==> config.mk <==
export PLATFORM = asap7
export DESIGN_NAME = waveform_neg_sampler
export DESIGN_NICKNAME = d
export VERILOG_FILES = /design/src/rtl/waveform_neg_sampler.sv
export SDC_FILE = /design/constraint.sdc
export NUM_CORES = 1
export LEC_CHECK = 0
export ABC_CLOCK_PERIOD_IN_PS = 100
export BUFFER_PORTS_ARGS = -buffer_cell BUFx2_ASAP7_75t_R
export CORE_AREA = 1.5 1.5 5.6 5.8
export CORNER = BC
export DETAILED_ROUTE_END_ITERATION = 8
export DIE_AREA = 0 0 7.1 7.3
export PLACE_DENSITY_LB_ADDON = 0.15
export SLEW_MARGIN = 20
export SYNTH_ARGS = -nofsm -noshare
export SYNTH_HDL_FRONTEND = slang
export SYNTH_SLANG_ARGS = --single-unit
==> constraint.sdc <==
# times in ps, capacitances in fF
create_clock -name clk -period 100 [get_ports clk]
set_clock_uncertainty 10 [all_clocks]
set_input_delay 15 -clock clk [delete_from_list [all_inputs] [get_ports clk]]
set_output_delay 15 -clock clk [all_outputs]
set_load 1 [all_outputs]
==> src/rtl/waveform_neg_sampler.sv <==
// waveform_neg_sampler: negedge slot counter with sample and index capture
module waveform_neg_sampler (
  input  logic       clk,
  input  logic       rst,
  input  logic [2:0] sig_in,
  output logic [2:0] neg_samp,
  output logic [2:0] neg_idx
);
  logic [2:0] neg_cnt;
  // Capture each negedge sample together with the slot it belongs to.
  always_ff @(negedge clk) begin
    if (rst) begin
      neg_cnt  <= '0;
      neg_samp <= '0;
      neg_idx  <= '0;
    end else begin
      neg_cnt  <= neg_cnt + 3'd1;
      neg_samp <= sig_in;
      neg_idx  <= neg_cnt;
    end
  end
endmodule

==> flow_metrics.env, run 1 <==
export IMPL_leakage_nw=4.43
export IMPL_power_switching_w=0.0000686
export IMPL_dp_hpwl_um=57.5
export IMPL_hold_slack_ps=39.5
export IMPL_timing_rr_end="neg_cnt[2]"
export IMPL_firstDrtPassIters=2
export IMPL_hold_violations=0
export IMPL_cts_repair_resized=6
export IMPL_min_from="sig_in[1]"
export IMPL_syn_area_sq_um=4.13
export IMPL_vdd_drop_max_uv=6160
export IMPL_grt_setup_unrepaired="yes"
export IMPL_route_detailed_drc=0
export IMPL_clk_path_buf_depth=2
export IMPL_gp_congestion=0.473
export IMPL_ys_seq_elements=9
export IMPL_io_buffers=10
export IMPL_grtUsagem3_pct=3.40
export IMPL_avgSynthCellArea_sq_um=0.147
export IMPL_seq_area_frac_synth_pct=63.6
export IMPL_switching_share_pct=23.2
export IMPL_hp_class="in2reg"
export IMPL_cap_violations=0
export IMPL_setup_viol_count_final=9
export IMPL_yosysWarnings=1
export IMPL_drtIter0Drc=1
export IMPL_final_util_pct=44.0
export IMPL_r2r_slack_ps=-9
export IMPL_worstMarginPinSlew_ps=28.6
export IMPL_gr_usage_m2_pct=2.81
export IMPL_cts_buffers=3
export IMPL_path_class="reg2out"
export IMPL_insertion_delay_ps=29
export IMPL_vias=260
export IMPL_pwr_share_comb_pct=15.3
export IMPL_die_height_um=7.30
export IMPL_cts_tree="built"
export IMPL_routedWlPerCell_um=0.821
export IMPL_fin_nets=54
export IMPL_root_buffer="BUFx2"
export IMPL_overflow=0
export IMPL_final_common_cell="BUFx3"
export IMPL_slew_headroom_pct=91.1
export IMPL_layout_common_cells="BUFx3, BUFx2, DFFLQNx1"
export IMPL_die_w_um=7.10
export IMPL_power_internal_w=0.000227
export IMPL_seqPwrFrac_pct=51.1
export IMPL_grt_max_degree=7
export IMPL_pwr_share_clk_pct=33.6
export IMPL_fillers=88
export IMPL_worst_slack_ps=-61.7
export IMPL_clock_sinks=9
export IMPL_gr_usage_m4_pct=1.62
export IMPL_hold_buffers=0
export IMPL_rows=15
export IMPL_synthesis_nets=33
export IMPL_reg2reg_from="neg_cnt[0]"
export IMPL_drive_gt1_share_pct=60.4
export IMPL_crit_required_ps=75
export IMPL_clk_pin_slew_worst_paths_ps=12
export IMPL_violations="setup timing"
export IMPL_grt_pass1_vias=281
export IMPL_wl_um=64
export IMPL_grt_pass1_wl_um=112
export IMPL_slew_violations=0
export IMPL_core_sq_um=16.4
export IMPL_whs_path_depth=2
export IMPL_cts_setup_buffers=0
export IMPL_cp_max_fo=1
export IMPL_synthCells=28
export IMPL_area_delta_synth_final_pct=74.9
export IMPL_rr_worst_depth=2
export IMPL_top_usage_layer="M3"
export IMPL_dieArea_sq_um=51.8
export IMPL_viasPerCell=3.33
export IMPL_antenna_left=0
export IMPL_start_kind="flip-flop"
export IMPL_synth_cell_types=9
export IMPL_initial_core_util_pct=25.2
export IMPL_cp_end_kind="output port"
export IMPL_ioPinCount=11
export IMPL_ctsHtreeMaxLevel=1
export IMPL_holdPathEnd="neg_samp[1]"
export IMPL_status="finished, violations left"
export IMPL_antenna_cells=0
export IMPL_tns_ps=-385
export IMPL_grt_use_total_pct=1.91
export IMPL_power_density_nw_per_um2=41000
export IMPL_p_total_w=0.000296
export IMPL_crit_arrival_ps=137
[power groups by stage]
stage	clock network, W	logic (W)	registers [W]
after floorplan	0	0.0000199	0.000155
after global placement	0	0.0000436	0.000155
after detailed placement	0	0.0000440	0.000155
after CTS	0.000102	0.0000460	0.000151
after global routing	0.000109	0.0000473	0.000151
final	0.0000995	0.0000453	0.000151
[synth_stat cells (all sizes together)]
cell	count	area, sq um
AND3	1	0.102
OR3	1	0.0875
DFFLQN	9	2.62
NOR2	3	0.262
XOR2	1	0.175
INV	7	0.321
AND2	5	0.437
OAI21	1	0.117
[metrics by stage]
| step | std cells | worst slack, ps | area, sq um |
|---|---|---|---|
| 2_1_floorplan | 28 | -16.8 | 4.65 |
| 3_3_place_gp | 74 | -29.6 | 6.84 |
| 3_5_place_dp | 74 | -30.5 | 6.84 |
| 4_1_cts | 78 | -63.3 | 7.22 |
| 5_1_grt | 78 | -64.8 | 7.22 |
| 6_report | 78 | -61.7 | 7.22 |
[critical path: stages, from the launching register on]
cell and delay [ps]:
DFFLQNx1 38, INVx1 7, BUFx3 12
[worst max-delay path by stage]
stage	start	end	slack, ps	cells after the start
after detailed placement	neg_idx[2]	neg_idx[2]	-31	2
after CTS	neg_idx[2]	neg_idx[2]	-63	2
after global routing	neg_idx[2]	neg_idx[2]	-65	2
final	neg_idx[2]	neg_idx[2]	-62	2
after global placement	neg_idx[1]	neg_idx[1]	-30	2
after floorplan	neg_idx[0]	neg_idx[0]	-17	1
[cells by family (layout without fill, tap and decap cells)]
kind of cell / count (synthesis) / count (layout) / synth area share, %
and+or+nand+nor: 10 / 10 / 21.6
DFF: 9 / 9 / 63.6
buffers and inverters: 7 / 27 / 7.77
AOI/OAI and AO/OA: 1 / 1 / 2.83
xor gates and xnor gates: 1 / 1 / 4.24
[state kept, by name, indices dropped and copies added (netlist names)]
| register | cells |
|---|---|
| neg_cnt | 3 |
| neg_idx | 3 |
| neg_samp | 3 |
[routing by layer]
layer  wire, um  vias up
M1            -      117
M2           20      119
M3           31       17
M4            7        7
M5            5        0
M6            0        0
M7            0        -
[layout make-up]
| class | count | area (sq um) | area share, % |
|---|---|---|---|
| Sequential cell | 9 | 2.65 | 36.8 |
| Inverter | 7 | 0.583 | 8.08 |
| Multi-Input combinational cell | 12 | 1.41 | 19.6 |
| Tap cell | 30 | 0.875 | 12.1 |
| Timing Repair Buffer | 16 | 1.40 | 19.4 |
| Clock buffer | 4 | 0.292 | 4.04 |
(Power assumes the default switching activity.)
==> run 2, diff against run 1 <==
CTS_BUF_LIST = BUFx4_ASAP7_75t_R   (was default)
==> flow_metrics.env, run 2 (synthesis gave the netlist of run 1 again) <==
export IMPL_insertion_delay_ps=37
export IMPL_die_height_um=7.30
export IMPL_slew_headroom_pct=91.1
export IMPL_drive_gt1_share_pct=60.4
export IMPL_fin_nets=54
export IMPL_ioPinCount=11
export IMPL_min_from="sig_in[1]"
export IMPL_vias=263
export IMPL_ctsHtreeMaxLevel=1
export IMPL_grt_pass1_vias=284
export IMPL_clock_sinks=9
export IMPL_reg_top3="neg_cnt x3, neg_idx x3, neg_samp x3"
export IMPL_wl_um=64
export IMPL_crit_required_ps=75
export IMPL_r2r_slack_ps=-8
export IMPL_violations="setup timing"
export IMPL_endpoint="neg_idx[2]"
export IMPL_cp_startpoint="neg_idx[2]"
export IMPL_grt_use_total_pct=1.95
export IMPL_rows=15
export IMPL_cp_end_kind="output port"
export IMPL_crit_arrival_ps=144
export IMPL_firstDrtPassIters=2
export IMPL_leakage_nw=4.56
export IMPL_dp_hpwl_um=57.5
export IMPL_status="finished, violations left"
export IMPL_slew_violations=0
export IMPL_tns_ps=-427
export IMPL_cts_repair_resized=6
export IMPL_hold_violations=0
export IMPL_path_class="reg2out"
export IMPL_worst_slack_ps=-68.8
export IMPL_gp_congestion=0.473
export IMPL_cts_setup_buffers=0
export IMPL_final_util_pct=44.7
export IMPL_cts_tree="built"
export IMPL_antenna_cells=0
export IMPL_drtIter0Drc=1
export IMPL_worstMarginPinSlew_ps=28.6
export IMPL_rr_worst_depth=2
export IMPL_p_total_w=0.000338
export IMPL_core_sq_um=16.4
export IMPL_hp_class="in2reg"
export IMPL_overflow=0
export IMPL_grt_pass1_wl_um=113
export IMPL_cap_violations=0
export IMPL_io_buffers=10
export IMPL_fin_cells=78
export IMPL_root_buffer="BUFx4"
export IMPL_setup_viol_count_final=9
export IMPL_power_density_nw_per_um2=46100
export IMPL_antenna_left=0
export IMPL_area_delta_synth_final_pct=77.7
export IMPL_cp_max_fo=1
export IMPL_start_kind="flip-flop"
export IMPL_routedWlPerCell_um=0.821
export IMPL_hold_buffers=0
export IMPL_clk_pin_slew_worst_paths_ps=10
export IMPL_reg2reg_from="neg_cnt[0]"
export IMPL_grt_max_degree=7
export IMPL_placed_cells=74
export IMPL_vdd_drop_max_uv=7290
export IMPL_grt_setup_unrepaired="yes"
export IMPL_dieArea_sq_um=51.8
export IMPL_layout_common_cells="BUFx3, DFFLQNx1, INVx1"
export IMPL_cts_buffers=3
export IMPL_clk_path_buf_depth=2
export IMPL_die_w_um=7.10
export IMPL_final_common_cell="BUFx3"
export IMPL_timing_rr_end="neg_cnt[2]"
export IMPL_viasPerCell=3.37
export IMPL_route_detailed_drc=0
export IMPL_initial_core_util_pct=25.2
run 2: final cells by class:
cell class / count / area [sq um]
sequential: 9 / 2.65
clock buffer: 4 / 0.408
inverter: 7 / 0.583
tap: 30 / 0.875
timing repair buffer: 16 / 1.40
fill: 89 / 9.07
multi-input combinational: 12 / 1.41
run 2: where the power goes:
| group | internal, W | switching [W] | total (W) |
|---|---|---|---|
| Sequential | 0.000145 | 0.00000660 | 0.000151 |
| Clock | 0.0000947 | 0.0000467 | 0.000141 |
| Combinational | 0.0000299 | 0.0000154 | 0.0000453 |
run 2: per-stage QoR:
stage	hold slack [ps]	setup WS [ps]	area (sq um)
floorplan	33.3	-16.8	4.65
global placement	42.3	-29.6	6.84
detailed placement	43.5	-30.5	6.84
CTS	32.6	-70.1	7.33
global route	31.3	-71.5	7.33
finish	32.8	-68.8	7.33
run 2: worst max-delay path, stage by stage, from the launching register on:
cell and delay (ps):
DFFLQNx1 37, INVx1 7, BUFx3 12
run 2: worst min-delay path by stage:
stage / to / slack (ps) / depth (start not counted)
after CTS: neg_samp[1] / 33 / 2
after floorplan: neg_idx[2] / 33 / 1
final: neg_samp[1] / 33 / 2
after global routing: neg_samp[1] / 31 / 2
after global placement: neg_idx[2] / 42 / 2
after detailed placement: neg_idx[2] / 43 / 2
run 2: routing by layer:
metal	track usage, %	routed length, um	vias to the layer above
M4	1.87	7	9
M6	0	0	0
M1	-	-	117
M2	2.81	20	119
M7	0	0	-
M3	3.40	30	18
M5	1.78	6	0
